--- src/rtl/hist_mm_master_pkg.sv ---
// Shared types for the histogram-RAM Avalon-MM self-test initiator.
package hist_mm_pkg;

    typedef enum logic [2:0] {
        st_idle,
        st_write,
        st_read,
        st_drain,
        st_done
    } state_t;

    typedef enum logic {
        OP_FILL  = 1'b0,
        OP_CHECK = 1'b1
    } op_t;

    localparam int unsigned WORD_STRIDE = 4;

endpackage

--- src/rtl/hist_mm_master_if.sv ---
// Command/result handshake plus Avalon-MM initiator bus for hist_mm_master.
interface hist_mm_master_if #(
    parameter int ADDR_W = 32,
    parameter int DATA_W = 32,
    parameter int CNT_W  = 16
);
    logic                  cmd_valid;
    logic                  cmd_ready;
    logic                  cmd_op;
    logic [ADDR_W-1:0]     cmd_base;
    logic [CNT_W-1:0]      cmd_count;
    logic [DATA_W-1:0]     cmd_seed;
    logic                  busy;
    logic                  done;
    logic [DATA_W-1:0]     done_sum;
    logic [CNT_W-1:0]      done_errors;

    logic [ADDR_W-1:0]     m_address;
    logic                  m_read;
    logic                  m_write;
    logic [DATA_W-1:0]     m_writedata;
    logic [DATA_W/8-1:0]   m_byteenable;
    logic                  m_waitrequest;
    logic [DATA_W-1:0]     m_readdata;
    logic                  m_readdatavalid;

    modport master (
        input  cmd_valid, cmd_op, cmd_base, cmd_count, cmd_seed,
        output cmd_ready, busy, done, done_sum, done_errors,
        output m_address, m_read, m_write, m_writedata, m_byteenable,
        input  m_waitrequest, m_readdata, m_readdatavalid
    );

    modport slave (
        output cmd_valid, cmd_op, cmd_base, cmd_count, cmd_seed,
        input  cmd_ready, busy, done, done_sum, done_errors,
        input  m_address, m_read, m_write, m_writedata, m_byteenable,
        output m_waitrequest, m_readdata, m_readdatavalid
    );
endinterface

--- src/rtl/hist_mm_master_outstanding_ctr.sv ---
// Count of accepted-but-unreturned reads; decrement saturates at zero so a
// stray readdatavalid can never wrap the count.
module mm_outstanding_ctr #(
    parameter int MAX_OUTSTANDING = 4,
    parameter int CW              = $clog2(MAX_OUTSTANDING + 1)
) (
    input  logic          clock,
    input  logic          ctrl_reset,
    input  logic          i_inc,
    input  logic          i_dec,
    output logic [CW-1:0] o_next,
    output logic          o_full,
    output logic          o_dec_taken
);
    logic [CW-1:0] r_count;
    logic [CW-1:0] w_next;
    logic          w_dec;

    always_comb begin
        w_dec  = i_dec && (r_count != '0);
        w_next = r_count;
        if (i_inc && !w_dec)
            w_next = r_count + CW'(1);
        else if (!i_inc && w_dec)
            w_next = r_count - CW'(1);
    end

    always_ff @(posedge clock) begin
        if (ctrl_reset)
            r_count <= '0;
        else
            r_count <= w_next;
    end

    assign o_next      = w_next;
    assign o_full      = (r_count == CW'(MAX_OUTSTANDING));
    assign o_dec_taken = w_dec;

endmodule

--- src/rtl/hist_mm_master.sv ---
// Avalon-MM initiator: fills a word range with seed+i, or reads it back with
// bounded pipelining, summing data and counting pattern mismatches.
module hist_mm_master
    import hist_mm_pkg::*;
#(
    parameter int ADDR_W          = 32,
    parameter int DATA_W          = 32,
    parameter int CNT_W           = 16,
    parameter int MAX_OUTSTANDING = 4
) (
    input  logic             clock,
    input  logic             ctrl_reset,
    hist_mm_master_if.master bus
);
    localparam int OCW = $clog2(MAX_OUTSTANDING + 1);

    state_t              r_state;
    logic [CNT_W-1:0]    r_count;
    logic [CNT_W-1:0]    r_idx;
    logic [CNT_W-1:0]    r_errors;
    logic [CNT_W-1:0]    r_done_errors;
    logic [ADDR_W-1:0]   r_addr;
    logic [DATA_W-1:0]   r_wdata;
    logic [DATA_W-1:0]   r_exp;
    logic [DATA_W-1:0]   r_sum;
    logic [DATA_W-1:0]   r_done_sum;
    logic                r_read;
    logic                r_write;
    logic                r_busy;
    logic                r_done;

    logic                w_in_rd;
    logic                w_rd_acc;
    logic                w_wr_acc;
    logic                w_rv;
    logic                w_ret;
    logic                w_last;
    logic                w_full;
    logic                w_next_full;
    logic [OCW-1:0]      w_out_next;
    logic [DATA_W-1:0]   w_sum_nxt;
    logic [CNT_W-1:0]    w_err_nxt;

    assign w_in_rd  = (r_state == st_read) || (r_state == st_drain);
    assign w_rd_acc = r_read && !bus.m_waitrequest;
    assign w_wr_acc = r_write && !bus.m_waitrequest;
    assign w_rv     = bus.m_readdatavalid && w_in_rd;
    assign w_last   = (r_idx == r_count - CNT_W'(1));

    mm_outstanding_ctr #(
        .MAX_OUTSTANDING (MAX_OUTSTANDING),
        .CW              (OCW)
    ) u_outstanding (
        .clock       (clock),
        .ctrl_reset  (ctrl_reset),
        .i_inc       (w_rd_acc),
        .i_dec       (w_rv),
        .o_next      (w_out_next),
        .o_full      (w_full),
        .o_dec_taken (w_ret)
    );

    assign w_next_full = (w_out_next == OCW'(MAX_OUTSTANDING));
    assign w_sum_nxt   = w_ret ? r_sum + bus.m_readdata : r_sum;
    assign w_err_nxt   = (w_ret && (bus.m_readdata != r_exp) && (r_errors != '1))
                         ? r_errors + CNT_W'(1) : r_errors;

    always_ff @(posedge clock) begin
        if (ctrl_reset) begin
            r_state       <= st_idle;
            r_count       <= '0;
            r_idx         <= '0;
            r_errors      <= '0;
            r_done_errors <= '0;
            r_addr        <= '0;
            r_wdata       <= '0;
            r_exp         <= '0;
            r_sum         <= '0;
            r_done_sum    <= '0;
            r_read        <= 1'b0;
            r_write       <= 1'b0;
            r_busy        <= 1'b0;
            r_done        <= 1'b0;
        end else begin
            r_done <= 1'b0;
            case (r_state)
                st_idle: begin
                    if (bus.cmd_valid) begin
                        r_count  <= bus.cmd_count;
                        r_idx    <= '0;
                        r_addr   <= {bus.cmd_base[ADDR_W-1:2], 2'b00};
                        r_wdata  <= bus.cmd_seed;
                        r_exp    <= bus.cmd_seed;
                        r_sum    <= '0;
                        r_errors <= '0;
                        r_busy   <= 1'b1;
                        if (bus.cmd_count == '0) begin
                            r_state       <= st_done;
                            r_done        <= 1'b1;
                            r_done_sum    <= '0;
                            r_done_errors <= '0;
                        end else if (bus.cmd_op == OP_CHECK) begin
                            r_state <= st_read;
                            r_read  <= 1'b1;
                        end else begin
                            r_state <= st_write;
                            r_write <= 1'b1;
                        end
                    end
                end
                st_write: begin
                    if (w_wr_acc) begin
                        if (w_last) begin
                            r_write       <= 1'b0;
                            r_state       <= st_done;
                            r_done        <= 1'b1;
                            r_done_sum    <= '0;
                            r_done_errors <= '0;
                        end else begin
                            r_idx   <= r_idx + CNT_W'(1);
                            r_addr  <= r_addr + ADDR_W'(WORD_STRIDE);
                            r_wdata <= r_wdata + DATA_W'(1);
                        end
                    end
                end
                st_read: begin
                    if (w_rd_acc && w_last) begin
                        r_read  <= 1'b0;
                        r_state <= st_drain;
                    end else if (w_rd_acc) begin
                        r_idx  <= r_idx + CNT_W'(1);
                        r_addr <= r_addr + ADDR_W'(WORD_STRIDE);
                        r_read <= !w_next_full;
                    end else if (!r_read) begin
                        // Idle slot: re-raise only if a return frees a full window.
                        r_read <= !(w_full && !w_ret);
                    end
                end
                st_drain: begin
                    if (w_out_next == '0) begin
                        r_state       <= st_done;
                        r_done        <= 1'b1;
                        r_done_sum    <= w_sum_nxt;
                        r_done_errors <= w_err_nxt;
                    end
                end
                st_done: begin
                    r_state <= st_idle;
                    r_busy  <= 1'b0;
                end
                default: r_state <= st_idle;
            endcase

            if (w_ret) begin
                r_sum    <= w_sum_nxt;
                r_errors <= w_err_nxt;
                r_exp    <= r_exp + DATA_W'(1);
            end
        end
    end

    assign bus.cmd_ready    = (r_state == st_idle);
    assign bus.busy         = r_busy;
    assign bus.done         = r_done;
    assign bus.done_sum     = r_done_sum;
    assign bus.done_errors  = r_done_errors;
    assign bus.m_address    = r_addr;
    assign bus.m_read       = r_read;
    assign bus.m_write      = r_write;
    assign bus.m_writedata  = r_wdata;
    assign bus.m_byteenable = '1;

endmodule

--- src/flat_wrapper.sv ---
// flat-port wrapper written by rule: the top's interface ports become plain ports
module hist_mm_master_flat import hist_mm_pkg::*;
#(
    parameter int ADDR_W          = 32,
    parameter int DATA_W          = 32,
    parameter int CNT_W           = 16,
    parameter int MAX_OUTSTANDING = 4
)
  (clock, ctrl_reset, bus_cmd_valid, bus_cmd_op, bus_cmd_base, bus_cmd_count, bus_cmd_seed, bus_cmd_ready, bus_busy, bus_done, bus_done_sum, bus_done_errors, bus_m_address, bus_m_read, bus_m_write, bus_m_writedata, bus_m_byteenable, bus_m_waitrequest, bus_m_readdata, bus_m_readdatavalid);
  hist_mm_master_if #(.ADDR_W(ADDR_W), .DATA_W(DATA_W), .CNT_W(CNT_W)) bus_i ();
  input  logic clock;
  input  logic ctrl_reset;
  input wire logic [$bits(bus_i.cmd_valid)-1:0] bus_cmd_valid;
  input wire logic [$bits(bus_i.cmd_op)-1:0] bus_cmd_op;
  input wire logic [$bits(bus_i.cmd_base)-1:0] bus_cmd_base;
  input wire logic [$bits(bus_i.cmd_count)-1:0] bus_cmd_count;
  input wire logic [$bits(bus_i.cmd_seed)-1:0] bus_cmd_seed;
  output wire logic [$bits(bus_i.cmd_ready)-1:0] bus_cmd_ready;
  output wire logic [$bits(bus_i.busy)-1:0] bus_busy;
  output wire logic [$bits(bus_i.done)-1:0] bus_done;
  output wire logic [$bits(bus_i.done_sum)-1:0] bus_done_sum;
  output wire logic [$bits(bus_i.done_errors)-1:0] bus_done_errors;
  output wire logic [$bits(bus_i.m_address)-1:0] bus_m_address;
  output wire logic [$bits(bus_i.m_read)-1:0] bus_m_read;
  output wire logic [$bits(bus_i.m_write)-1:0] bus_m_write;
  output wire logic [$bits(bus_i.m_writedata)-1:0] bus_m_writedata;
  output wire logic [$bits(bus_i.m_byteenable)-1:0] bus_m_byteenable;
  input wire logic [$bits(bus_i.m_waitrequest)-1:0] bus_m_waitrequest;
  input wire logic [$bits(bus_i.m_readdata)-1:0] bus_m_readdata;
  input wire logic [$bits(bus_i.m_readdatavalid)-1:0] bus_m_readdatavalid;
  assign bus_i.cmd_valid = bus_cmd_valid;
  assign bus_i.cmd_op = bus_cmd_op;
  assign bus_i.cmd_base = bus_cmd_base;
  assign bus_i.cmd_count = bus_cmd_count;
  assign bus_i.cmd_seed = bus_cmd_seed;
  assign bus_cmd_ready = bus_i.cmd_ready;
  assign bus_busy = bus_i.busy;
  assign bus_done = bus_i.done;
  assign bus_done_sum = bus_i.done_sum;
  assign bus_done_errors = bus_i.done_errors;
  assign bus_m_address = bus_i.m_address;
  assign bus_m_read = bus_i.m_read;
  assign bus_m_write = bus_i.m_write;
  assign bus_m_writedata = bus_i.m_writedata;
  assign bus_m_byteenable = bus_i.m_byteenable;
  assign bus_i.m_waitrequest = bus_m_waitrequest;
  assign bus_i.m_readdata = bus_m_readdata;
  assign bus_i.m_readdatavalid = bus_m_readdatavalid;
  hist_mm_master #(.ADDR_W(ADDR_W), .DATA_W(DATA_W), .CNT_W(CNT_W), .MAX_OUTSTANDING(MAX_OUTSTANDING)) u_core (.clock(clock), .ctrl_reset(ctrl_reset), .bus(bus_i));
endmodule
--- config.mk ---
export PLATFORM = asap7
export DESIGN_NAME = hist_mm_master_flat
export DESIGN_NICKNAME = d
export VERILOG_FILES = /design/src/rtl/hist_mm_master_pkg.sv /design/src/rtl/hist_mm_master_if.sv /design/src/rtl/hist_mm_master_outstanding_ctr.sv /design/src/rtl/hist_mm_master.sv /design/src/flat_wrapper.sv
export SDC_FILE = /design/constraint.sdc
export NUM_CORES = 1
export LEC_CHECK = 0
export ABC_AREA = 0
export BUFFER_PORTS_ARGS = -buffer_cell BUFx2_ASAP7_75t_R
export CAP_MARGIN = 15
export CELL_PAD_IN_SITES_DETAIL_PLACEMENT = 1
export CELL_PAD_IN_SITES_GLOBAL_PLACEMENT = 1
export CORE_MARGIN = 1.5
export CORE_UTILIZATION = 42
export CORNER = BC
export CTS_CLUSTER_DIAMETER = 50
export DETAILED_ROUTE_END_ITERATION = 10
export HOLD_SLACK_MARGIN = 2.0
export PLACE_DENSITY_LB_ADDON = 0.2
export SYNTH_ARGS = -nofsm -noshare
export SYNTH_HDL_FRONTEND = slang
export SYNTH_SLANG_ARGS = --single-unit
--- constraint.sdc ---
# times in ps, capacitances in fF
create_clock -name clock -period 374 [get_ports clock]
set_clock_uncertainty 5 [all_clocks]
set_input_delay 93.5 -clock clock [delete_from_list [all_inputs] [get_ports clock]]
set_output_delay 93.5 -clock clock [all_outputs]
set_load 2 [all_outputs]
==> insert_results.sql, run 1 <==
INSERT INTO impl_metrics (metric_group, metric, value, unit) VALUES
('finish', 'antennaDiodeCount', '0', ''),
('finish', 'post-route-util', '0.470', ''),
('min_path', 'hp-start', 'u_core.bus.done_errors[7]$_SDFFE_PP0P_', ''),
('floorplan', 'design.core.area', '558', 'µm²'),
('critical_path', 'critical_path.reg2reg.startpoint', 'u_core.r_count[3]$_SDFFE_PP0P_', ''),
('timing', 'finalHoldViolations', '0', ''),
('power_and_ir_drop', 'ir_drop', '4.38', 'mV'),
('run', 'drv_cap', '0', ''),
('finish', 'final_net_count', '2283', ''),
('cts', 'max-clock-path-buffers', '3', ''),
('detailed_routing', 'wire_per_inst', '2.89', 'µm'),
('cts', 'postCtsSetupBuffers', '0', ''),
('placement', 'post-place-ws', '-3.94', 'ps'),
('critical_path', 'worstPathMaxFanout', '23', ''),
('synth', 'ys_top_cells_by_area', 'DFFHQNx1_ASAP7_75t_R 28%, AO21x1_ASAP7_75t_R 5.9%, XNOR2x2_ASAP7_75t_R 5.5%', ''),
('cts', 'clk_pin_slew_worst_paths', '22', 'ps'),
('critical_path', 'worstSetupEndpointType', 'register', ''),
('synth', 'synth.top_cell.area_share', '0.285', ''),
('timing', 'grt_setup_unrepaired', 'no', ''),
('timing', 'period_minus_slack', '365', 'ps'),
('synth', 'synth.avg_cell_area', '0.121', 'µm²'),
('synth', 'netlist_area', '238', 'µm²'),
('global_route', 'largest_net_degree_at_the_start_of_global_routing', '54', ''),
('global_route', 'globalRouteOverflowTotal', '0', ''),
('finish', 'drive_above_1_share', '0.380', ''),
('timing', 'worst_slew_margin_rel', '0.504', ''),
('critical_path', 'endpoint_of_the_most_critical_register_to_register_path', 'u_core.bus.done_sum[3]$_SDFFE_PP0P_', ''),
('floorplan', 'start_util', '0.426', ''),
('synth', 'asyncSetResetFlopFracSynth', '0', ''),
('global_route', 'grt_pass1_vias', '17800', ''),
('cts', 'htreeDepth', '1', ''),
('cts', 'clkSinkCount', '232', ''),
('critical_path', 'reg2reg_slack', '9', 'ps'),
('power_and_ir_drop', 'power.density_cell_area', '15300', 'nW/µm²'),
('power_and_ir_drop', 'report.power.total', '0.00402', 'W'),
('placement', 'post_detailed_placement_half_perimeter_wirelength', '5200', 'µm'),
('detailed_routing', 'detail_route.first_pass.iterations', '4', ''),
('detailed_routing', 'detailroute.via_count', '19400', ''),
('detailed_routing', 'remaining_drc_errors', '0', ''),
('finish', 'fillerInstances', '3738', ''),
('synth', 'yosys_warnings', '1', ''),
('cts', 'clock_latency', '67', 'ps'),
('finish', 'synth_to_final_area_change', '10.5', '%'),
('detailed_routing', 'antenna_violating_nets_post_route', '0', ''),
('floorplan', 'design.die.area', '717', 'µm²'),
('timing', 'clock.fmax', '2740', 'MHz'),
('synth', 'netlist.top_cell.by_area', 'DFFHQNx1_ASAP7_75t_R', ''),
('timing', 'post_route_clock_period_utilization', '0.976', ''),
('global_route', 'global_route_wire_length_before_repair', '9980', 'µm'),
('cts', 'tritoncts_clock_tree', 'built', ''),
('timing', 'slew_violations', '0', ''),
('placement', 'finalWeightedCongestion', '0.576', ''),
('min_path', 'worstHoldPathCells', '1', ''),
('timing', 'setup_tns', '0', 'ps'),
('power_and_ir_drop', 'static_leakage', '174', 'nW'),
('synth', 'yosysUniqueCellTypes', '45', ''),
('critical_path', 'required_arrival_time_at_the_worst_endpoint', '428', 'ps'),
('synth', 'synthMostInstantiatedCell', 'INVx1_ASAP7_75t_R', ''),
('timing', 'worst_setup_margin', '9.14', 'ps'),
('status', 'outcome', 'complete, no violations', ''),
('critical_path', 'cp-endpoint', 'u_core.bus.done_sum[3]$_SDFFE_PP0P_', ''),
('timing', 'setup_viol', '0', ''),
('critical_path', 'cp-startpoint', 'u_core.r_count[3]$_SDFFE_PP0P_', ''),
('synth', 'ys_ff_latch', '232', ''),
('floorplan', 'io_pins', '239', ''),
('cts', 'cts-resized-gates', '0', ''),
('cts', 'clock_tree.root_cell', 'BUFx8_ASAP7_75t_R', ''),
('floorplan', 'fp.dieW', '26.8', 'µm'),
('detailed_routing', 'routed_wirelength', '6770', 'µm'),
('timing', 'worst_pin_slew', '159', 'ps'),
('critical_path', 'cp-start-kind', 'register', '');
report_power, final:
part           switching [W]  leakage [nW]  internal (W)
combinational        0.00102           131      0.000901
clock               0.000359          4.92      0.000358
sequential          0.000183          38.0       0.00120
cell type report:
type	count	area, µm²	share of cell area
multi-input combinational	1376	151	0.574
sequential	232	67.7	0.258
timing repair buffer	299	23.6	0.0898
inverter	234	10.3	0.0391
tap	174	5.07	0.0193
clock buffer	19	4.80	0.0183
clock inverter	4	0.335	0.00128
tie	6	0.262	0.00100
worst min-delay path by stage:
stage,slack [ps],endpoint
after floorplan,29,u_core.bus.done_sum[27]$_SDFFE_PP0P_
after global placement,30,u_core.bus.done_sum[16]$_SDFFE_PP0P_
after detailed placement,31,u_core.bus.done_sum[16]$_SDFFE_PP0P_
after CTS,31,u_core.bus.done_sum[16]$_SDFFE_PP0P_
after global routing,32,u_core.bus.done_sum[16]$_SDFFE_PP0P_
final,31,u_core.bus.done_errors[7]$_SDFFE_PP0P_
cell usage in the layout (no fill, tap or decap), types with 17 or more instances in the layout:
cell / count
INVx1_ASAP7_75t_R: 233
DFFHQNx1_ASAP7_75t_R: 232
BUFx2_ASAP7_75t_R: 230
AO21x1_ASAP7_75t_R: 161
AND2x2_ASAP7_75t_R: 127
OR3x1_ASAP7_75t_R: 102
NAND2x1_ASAP7_75t_R: 89
NOR2x1_ASAP7_75t_R: 89
XNOR2x2_ASAP7_75t_R: 82
AO32x1_ASAP7_75t_R: 75
OA211x2_ASAP7_75t_R: 73
OA21x2_ASAP7_75t_R: 71
AND3x1_ASAP7_75t_R: 61
XOR2x2_ASAP7_75t_R: 58
BUFx3_ASAP7_75t_R: 57
OR4x1_ASAP7_75t_R: 49
OR2x2_ASAP7_75t_R: 48
AOI21x1_ASAP7_75t_R: 38
AND4x1_ASAP7_75t_R: 35
AO22x1_ASAP7_75t_R: 35
OAI21x1_ASAP7_75t_R: 33
AOI211x1_ASAP7_75t_R: 22
AO221x1_ASAP7_75t_R: 19
OAI22x1_ASAP7_75t_R: 18
MAJx2_ASAP7_75t_R: 17
sequential cells by signal, indices dropped and copies added, names as in the netlist:
register	flops
u_core.bus.done_sum	32
u_core.bus.m_writedata	32
u_core.r_exp	32
u_core.r_sum	32
u_core.bus.m_address	30
u_core.bus.done_errors	16
u_core.r_count	16
u_core.r_errors	16
u_core.r_idx	16
u_core.r_state	3
u_core.u_outstanding.r_count	3
u_core.bus.busy	1
u_core.bus.done	1
u_core.bus.m_read	1
u_core.bus.m_write	1
cells by family after synthesis:
logic type,share of synthesized area
AOI/OAI and AO/OA,0.279
xor gates and xnor gates,0.0945
adders and majority gates,0.0102
buffers and inverters,0.0821
DFF,0.285
other,0.000368
and+or+nand+nor,0.249
stage by stage:
step,instances,instance area (µm²),hold WS [ps]
finish,2344,263,30.9
global route,2344,263,31.7
CTS,2344,262,30.8
detailed placement,2321,257,30.6
global placement,2321,257,30.5
floorplan,1975,238,29.0
per-layer routing:
| layer | vias up | GRT usage | wire length [µm] |
|---|---|---|---|
| M7 | - | 0 | 0 |
| M6 | 0 | 0 | 0 |
| M5 | 0 | 0.0188 | 175 |
| M4 | 147 | 0.0233 | 589 |
| M3 | 989 | 0.221 | 3200 |
| M2 | 11000 | 0.266 | 2800 |
| M1 | 7328 | - | - |
worst max-delay path, stage by stage, from the launching register on:
cell,delay (ps)
DFFHQNx1_ASAP7_75t_R,43
AND5x2_ASAP7_75t_R,44
AND4x1_ASAP7_75t_R,35
OA21x2_ASAP7_75t_R,20
AND5x1_ASAP7_75t_R,34
NAND2x1_ASAP7_75t_R,10
OA21x2_ASAP7_75t_R,27
OR3x1_ASAP7_75t_R,39
BUFx3_ASAP7_75t_R,24
BUFx6f_ASAP7_75t_R,18
AO32x1_ASAP7_75t_R,29
AND2x2_ASAP7_75t_R,14
(Power assumes the default switching activity.)
==> run 2, diff against run 1 <==
BUFFER_PORTS_ARGS = -buffer_cell BUFx3_ASAP7_75t_R   (was -buffer_cell BUFx2_ASAP7_75t_R)
CORE_ASPECT_RATIO = 1.1   (was default)
==> run 2 against run 1 <==
Largest cell class unchanged. Critical endpoint is now u_core.bus.m_writedata[31]$_SDFFE_PP0P_. Cell count rose by 0.38%. Count of clock-buffer cells in the layout rose by 2. Via count fell by 0.39%.
==> insert_results.sql, run 2 (synthesis results as in run 1) <==
INSERT INTO impl_metrics (metric_group, metric, value, unit) VALUES
('detailed_routing', 'm4_length', '530', 'µm'),
('cts', 'max-clock-path-buffers', '3', ''),
('power_and_ir_drop', 'static_leakage', '181', 'nW'),
('detailed_routing', 'avgViaCountPerCell', '8.23', ''),
('timing', 'fin_worst_hold_slack', '30.6', 'ps'),
('global_route', 'grt_pass1_vias', '18000', ''),
('timing', 'grt_setup_unrepaired', 'no', ''),
('detailed_routing', 'wl_m3', '3380', 'µm'),
('critical_path', 'worstSetupEndpointType', 'register', ''),
('timing', 'post_route_clock_period_utilization', '0.966', ''),
('critical_path', 'cp-start-kind', 'register', ''),
('critical_path', 'cpMostUsedCell', 'OR4x1_ASAP7_75t_R', ''),
('run', 'drv_cap', '0', ''),
('floorplan', 'design.core.area', '556', 'µm²'),
('detailed_routing', 'routed_wirelength', '6670', 'µm'),
('timing', 'finalHoldViolations', '0', ''),
('cts', 'clk_pin_slew_worst_paths', '14', 'ps'),
('floorplan', 'fp.dieW', '25.7', 'µm'),
('min_path', 'worstHoldPathCells', '1', ''),
('timing', 'worst_pin_slew', '140', 'ps'),
('critical_path', 'reg2reg_slack', '13', 'ps'),
('critical_path', 'number_of_cells_on_the_worst_reg_to_reg_path', '10', ''),
('detailed_routing', 'antenna_violating_nets_post_route', '0', ''),
('critical_path', 'required_arrival_time_at_the_worst_endpoint', '424', 'ps'),
('finish', 'mostFrequentLayoutCell', 'BUFx3_ASAP7_75t_R', ''),
('timing', 'period_minus_slack', '361', 'ps'),
('global_route', 'track_usage', '0.107', ''),
('detailed_routing', 'detail_route.first_pass.iterations', '4', ''),
('floorplan', 'design.die.area', '717', 'µm²'),
('status', 'outcome', 'complete, no violations', ''),
('detailed_routing', 'detailroute.via_count', '19400', ''),
('cts', 'cts_hold_buf', '0', ''),
('finish', 'seq_area', '67.7', 'µm²'),
('placement', 'placedCellCount', '2329', ''),
('floorplan', 'floorplan.rows', '91', ''),
('finish', 'post-route-util', '0.480', ''),
('finish', 'final_net_count', '2284', ''),
('min_path', 'worst_hold_path_type', 'reg2reg', ''),
('timing', 'setup_viol', '0', ''),
('finish', 'final_cell_mix', '286 x BUFx3_ASAP7_75t_R, 233 x INVx1_ASAP7_75t_R, 232 x DFFHQNx1_ASAP7_75t_R, 161 x AO21x1_ASAP7_75t_R, 127 x AND2x2_ASAP7_75t_R', ''),
('placement', 'post_detailed_placement_half_perimeter_wirelength', '5120', 'µm'),
('critical_path', 'cp_slowest_stage_delay', '48', 'ps'),
('cts', 'clkSinkCount', '232', ''),
('detailed_routing', 'wire_per_inst', '2.84', 'µm'),
('placement', 'placement.cell_area', '261', 'µm²'),
('detailed_routing', 'remaining_drc_errors', '0', ''),
('finish', 'layoutNonFillerInstCount', '2353', ''),
('global_route', 'global_route_wire_length_before_repair', '10100', 'µm'),
('timing', 'worst_slew_margin_rel', '0.562', ''),
('finish', 'fillerInstances', '3811', ''),
('placement', 'io_buf_count', '230', ''),
('critical_path', 'criticalPathCategory', 'reg2reg', ''),
('detailed_routing', 'routed_length_on_m2', '2580', 'µm'),
('critical_path', 'cp.arrival', '411', 'ps'),
('finish', 'drive_above_1_share', '0.380', ''),
('critical_path', 'cp_cell_sequence', 'OR3x2 -> OR5x2 -> OR3x2 -> OR3x1 -> OR4x1 -> OR4x1 -> OR3x1 -> OR4x1 -> OA211x2 -> NOR2x2', ''),
('cts', 'clock_latency', '66', 'ps'),
('timing', 'clock.fmax', '2770', 'MHz'),
('finish', 'final_cell_area', '267', 'µm²'),
('cts', 'tritoncts_clock_tree', 'built', ''),
('detailed_routing', 'drt_first_iter_violations', '340', ''),
('power_and_ir_drop', 'ir_drop', '7.11', 'mV'),
('floorplan', 'start_util', '0.427', ''),
('floorplan', 'die_height', '27.9', 'µm'),
('power_and_ir_drop', 'power.density_cell_area', '15400', 'nW/µm²'),
('global_route', 'globalRouteOverflowTotal', '0', ''),
('placement', 'finalWeightedCongestion', '0.584', ''),
('cts', 'numCtsBuffers', '15', ''),
('finish', 'synth_to_final_area_change', '12.3', '%'),
('cts', 'htreeDepth', '1', ''),
('finish', 'antennaDiodeCount', '0', ''),
('critical_path', 'worstPathMaxFanout', '6', ''),
('global_route', 'largest_net_degree_at_the_start_of_global_routing', '54', ''),
('floorplan', 'io_pins', '239', ''),
('critical_path', 'worst_path_max_delay_cell', 'OR5x2_ASAP7_75t_R', ''),
('finish', 'multiInputGateArea', '151', 'µm²'),
('cts', 'clock_tree.root_cell', 'BUFx8_ASAP7_75t_R', ''),
('timing', 'slew_violations', '0', '');
## run 2: changes by cell type in the layout (fill, tap and decap cells not counted)
cell                      before  now
BUFx3_ASAP7_75t_R             57  286
INVx6_ASAP7_75t_R              1    0
INVx3_ASAP7_75t_R              4    2
BUFx6f_ASAP7_75t_R            13   14
BUFx2_ASAP7_75t_R            230    1
CKINVDCx6p67_ASAP7_75t_R       0    1
BUFx12_ASAP7_75t_R             0    2
## run 2: power breakdown
part,switching (W),internal (W)
sequential,0.000183,0.00120
combinational,0.00102,0.000960
clock,0.000354,0.000392
## run 2: worst max-delay path, delay by kind of cell (launching register included)
family,cells,cell delay [ps]
simple gates,9,270
flops,1,44
compound gates,1,29
## run 2: layout make-up
type                       instances  share of cell area
clock buffer                      21              0.0197
tie                                6            0.000984
tap                              182              0.0199
multi-input combinational       1376               0.564
inverter                         234              0.0385
sequential                       232               0.254
clock inverter                     2             0.00158
timing repair buffer             300               0.101
## run 2: through the flow
step	power, W	setup TNS [ps]	setup slack, ps
floorplan	0.00295	0	10.1
global placement	0.00337	-2.78	-1.42
detailed placement	0.00339	-6.57	-3.73
CTS	0.00412	0	6.25
global route	0.00424	0	7.36
finish	0.00411	0	12.9
## run 2: repair_timing
action | CTS | global route
endpoints found under the setup margin | 0 | 9
setup buffers | 0 | 1
resized for setup | 0 | 1
## run 2: layer usage
layer | global-route usage | up-vias | part of all wire
M1 | - | 7330 | -
M7 | 0 | - | 0
M4 | 0.0258 | 156 | 0.079
M5 | 0.0187 | 4 | 0.027
M2 | 0.239 | 11000 | 0.39
M3 | 0.233 | 904 | 0.51
M6 | 0 | 0 | 0.00015
## run 2: worst paths after layout
path	start	end
worst max-delay path	u_core.bus.m_writedata[1]$_SDFFE_PP0P_	u_core.bus.m_writedata[31]$_SDFFE_PP0P_
worst min-delay path	u_core.bus.done_sum[14]$_SDFFE_PP0P_	u_core.bus.done_sum[14]$_SDFFE_PP0P_
worst max register to register	u_core.bus.m_writedata[1]$_SDFFE_PP0P_	u_core.bus.m_writedata[31]$_SDFFE_PP0P_
worst min register to register	u_core.bus.done_sum[14]$_SDFFE_PP0P_	u_core.bus.done_sum[14]$_SDFFE_PP0P_
==> run 3, diff against run 2 <==
--- a/config.mk
+++ b/config.mk
@@ -9,5 +9,5 @@
 export BUFFER_PORTS_ARGS = -buffer_cell BUFx3_ASAP7_75t_R
 export CAP_MARGIN = 15
-export CELL_PAD_IN_SITES_DETAIL_PLACEMENT = 1
+export CELL_PAD_IN_SITES_DETAIL_PLACEMENT = 0
 export CELL_PAD_IN_SITES_GLOBAL_PLACEMENT = 1
 export CORE_ASPECT_RATIO = 1.1
==> constraint.sdc (replaced) <==
# times in ps, capacitances in fF
create_clock -name clock -period 374 [get_ports clock]
set_clock_uncertainty 5 [all_clocks]
set_input_delay 18.7 -clock clock [delete_from_list [all_inputs] [get_ports clock]]
set_output_delay 18.7 -clock clock [all_outputs]
set_load 2 [all_outputs]
==> run 3 against run 2 <==
Count of clock-buffer cells in the layout rose by 2. Sequential share of layout area is 1.4 points lower. Die area unchanged. Critical path type unchanged. Highest routed layer unchanged.
==> insert_results.sql, run 3 (synthesis results as in run 1) <==
INSERT INTO impl_metrics (metric_group, metric, value, unit) VALUES
('status', 'outcome', 'complete, no violations', ''),
('floorplan', 'design.die.area', '717', 'µm²'),
('finish', 'synth_to_final_area_change', '18.9', '%'),
('detailed_routing', 'routed_wirelength', '6560', 'µm'),
('critical_path', 'required_arrival_time_at_the_worst_endpoint', '425', 'ps'),
('power_and_ir_drop', 'clock_power_share', '0.196', ''),
('min_path', 'worst_hold_path_type', 'in2reg', ''),
('placement', 'finalWeightedCongestion', '0.570', ''),
('critical_path', 'cp_slowest_stage_delay', '48', 'ps'),
('detailed_routing', 'antenna_violating_nets_post_route', '0', ''),
('critical_path', 'endpoint_of_the_most_critical_register_to_register_path', 'u_core.r_exp[31]$_SDFFE_PP0P_', ''),
('global_route', 'track_usage', '0.105', ''),
('floorplan', 'fp.dieW', '25.7', 'µm'),
('power_and_ir_drop', 'static_leakage', '190', 'nW'),
('timing', 'slew_violations', '0', ''),
('cts', 'numCtsBuffers', '15', ''),
('finish', 'final_cell_mix', '278 x BUFx3_ASAP7_75t_R, 233 x INVx1_ASAP7_75t_R, 230 x DFFHQNx1_ASAP7_75t_R, 228 x BUFx2_ASAP7_75t_R, 161 x AO21x1_ASAP7_75t_R', ''),
('cts', 'clk_pin_slew_worst_paths', '16', 'ps'),
('critical_path', 'cp.arrival', '416', 'ps'),
('timing', 'period_minus_slack', '365', 'ps'),
('detailed_routing', 'remaining_drc_errors', '0', ''),
('global_route', 'largest_net_degree_at_the_start_of_global_routing', '92', ''),
('critical_path', 'criticalPathCategory', 'reg2reg', ''),
('floorplan', 'die_height', '27.9', 'µm'),
('finish', 'mostFrequentLayoutCell', 'BUFx3_ASAP7_75t_R', ''),
('min_path', 'hp-start', 'bus_cmd_seed[10]', ''),
('critical_path', 'worstPathMaxFanout', '5', ''),
('cts', 'htreeDepth', '1', ''),
('finish', 'final_net_count', '2497', ''),
('critical_path', 'number_of_cells_on_the_worst_reg_to_reg_path', '12', ''),
('timing', 'grt_setup_unrepaired', 'no', ''),
('critical_path', 'critical_path.reg2reg.startpoint', 'u_core.r_exp[4]$_SDFFE_PP0P_', ''),
('power_and_ir_drop', 'total_switching_power', '0.00158', 'W'),
('detailed_routing', 'detail_route.first_pass.iterations', '4', ''),
('detailed_routing', 'drt_first_iter_violations', '410', ''),
('cts', 'clkSinkCount', '232', ''),
('timing', 'clock.fmax', '2740', 'MHz'),
('critical_path', 'cpMostUsedCell', 'OR5x1_ASAP7_75t_R', ''),
('run', 'drv_cap', '0', ''),
('global_route', 'global_route_wire_length_before_repair', '9920', 'µm'),
('finish', 'antennaDiodeCount', '0', ''),
('power_and_ir_drop', 'power.density_cell_area', '15100', 'nW/µm²'),
('placement', 'io_buf_count', '230', ''),
('floorplan', 'start_util', '0.427', ''),
('global_route', 'globalRouteOverflowTotal', '0', ''),
('power_and_ir_drop', 'report.power.total', '0.00426', 'W'),
('floorplan', 'floorplan.rows', '91', ''),
('critical_path', 'cp-endpoint', 'u_core.r_exp[31]$_SDFFE_PP0P_', ''),
('timing', 'fin_worst_hold_slack', '3.99', 'ps'),
('critical_path', 'reg2reg_slack', '9', 'ps'),
('power_and_ir_drop', 'power.share.sequential', '0.325', ''),
('critical_path', 'cp-start-kind', 'register', ''),
('global_route', 'grt_pass1_vias', '18100', ''),
('timing', 'finalHoldViolations', '0', ''),
('critical_path', 'worstSetupEndpointType', 'register', ''),
('timing', 'setup_viol', '0', ''),
('detailed_routing', 'wire_per_inst', '2.55', 'µm'),
('timing', 'worst_pin_slew', '185', 'ps'),
('timing', 'worst_slew_margin_rel', '0.423', ''),
('timing', 'post_route_clock_period_utilization', '0.976', ''),
('detailed_routing', 'detailroute.via_count', '20100', ''),
('cts', 'clock_tree.root_cell', 'BUFx8_ASAP7_75t_R', ''),
('cts', 'max-clock-path-buffers', '3', ''),
('placement', 'post-place-ws', '8.47', 'ps'),
('finish', 'drive_above_1_share', '0.437', ''),
('floorplan', 'io_pins', '239', ''),
('power_and_ir_drop', 'power_frac_comb', '0.480', ''),
('cts', 'tritoncts_clock_tree', 'built', ''),
('power_and_ir_drop', 'cellInternalPower', '0.00268', 'W'),
('timing', 'worst_setup_margin', '8.99', 'ps'),
('placement', 'post_detailed_placement_half_perimeter_wirelength', '4800', 'µm'),
('power_and_ir_drop', 'ir_drop', '6.09', 'mV'),
('power_and_ir_drop', 'power.switching_fraction', '0.371', ''),
('critical_path', 'cp-startpoint', 'u_core.r_exp[4]$_SDFFE_PP0P_', ''),
('critical_path', 'cp_cell_sequence', 'OR5x1 -> OR5x1 -> OR3x1 -> OR2x2 -> OR5x1 -> OR3x1 -> NOR2x1 -> AND4x1 -> AOI21x1 -> BUFx2 -> AOI21x1 -> BUFx2', ''),
('cts', 'clock_latency', '65', 'ps'),
('detailed_routing', 'avgViaCountPerCell', '7.82', ''),
('critical_path', 'worst_path_max_delay_cell', 'DFFHQNx1_ASAP7_75t_R', ''),
('timing', 'setup_tns', '0', 'ps'),
('floorplan', 'design.core.area', '556', 'µm²');
[run 3: cell types whose count changed in the layout (fill, tap and decap cells not counted), sizes merged]
cell     change
BUF        +215
CKINVDC      -1
INV          +1
[run 3: worst max-delay path, delay by kind of cell, from the launching register on]
family	cells	cell delay, ps
AND/OR/NAND/NOR	8	253
buffers and inverters	2	32
AO/OA/AOI/OAI	2	16
flip-flops	1	48
[run 3: worst min path at each step]
stage / end / slack [ps] / depth (start not counted)
after global placement: u_core.bus.done_sum[27]$_SDFFE_PP0P_ / 30 / 1
final: u_core.r_exp[10]$_SDFFE_PP0P_ / 4 / 5
after global routing: u_core.r_count[2]$_SDFFE_PP0P_ / 2 / 5
after detailed placement: u_core.bus.done_sum[22]$_SDFFE_PP0P_ / 31 / 1
after CTS: u_core.r_sum[14]$_SDFFE_PP0P_ / 2 / 5
after floorplan: u_core.r_exp[4]$_SDFFE_PP0P_ / 17 / 2
[run 3: layout make-up]
cell class                      instances  area [µm²]
Multi-Input combinational cell       1376         151
Sequential cell                       232        67.7
Clock buffer                           23        6.25
Clock inverter                          2       0.146
Fill cell                            3013         273
Tap cell                              182        5.31
Inverter                              234        10.3
Tie cell                                6       0.262
Timing Repair Buffer                  513        42.0
[run 3: repair_timing]
item	in CTS	in global routing
setup endpoints to repair	0	6
hold buffers	224	3
resized for setup	0	3
setup buffers	0	5
endpoints found under the hold margin	140	5
[run 3: metal layers]
layer	track usage	wire length [µm]
M2	0.240	2560
M3	0.222	3250
M4	0.0236	571
M5	0.0191	179
M6	0	3
M7	0	0
[run 3: power groups by stage]
stage	Sequential (W)	Combinational [W]	Clock, W
after floorplan	0.00138	0.00157	0
after global placement	0.00141	0.00193	0
after detailed placement	0.00141	0.00194	0
after CTS	0.00138	0.00204	0.000839
after global routing	0.00139	0.00213	0.000862
final	0.00138	0.00204	0.000834
[run 3: stage by stage]
step	utilization	cells	instance area [µm²]
2_1_floorplan	-	1975	238
3_3_place_gp	0.466	2311	259
3_5_place_dp	0.466	2311	259
4_1_cts	0.507	2560	282
5_1_grt	0.508	2568	283
6_report	0.508	2568	283
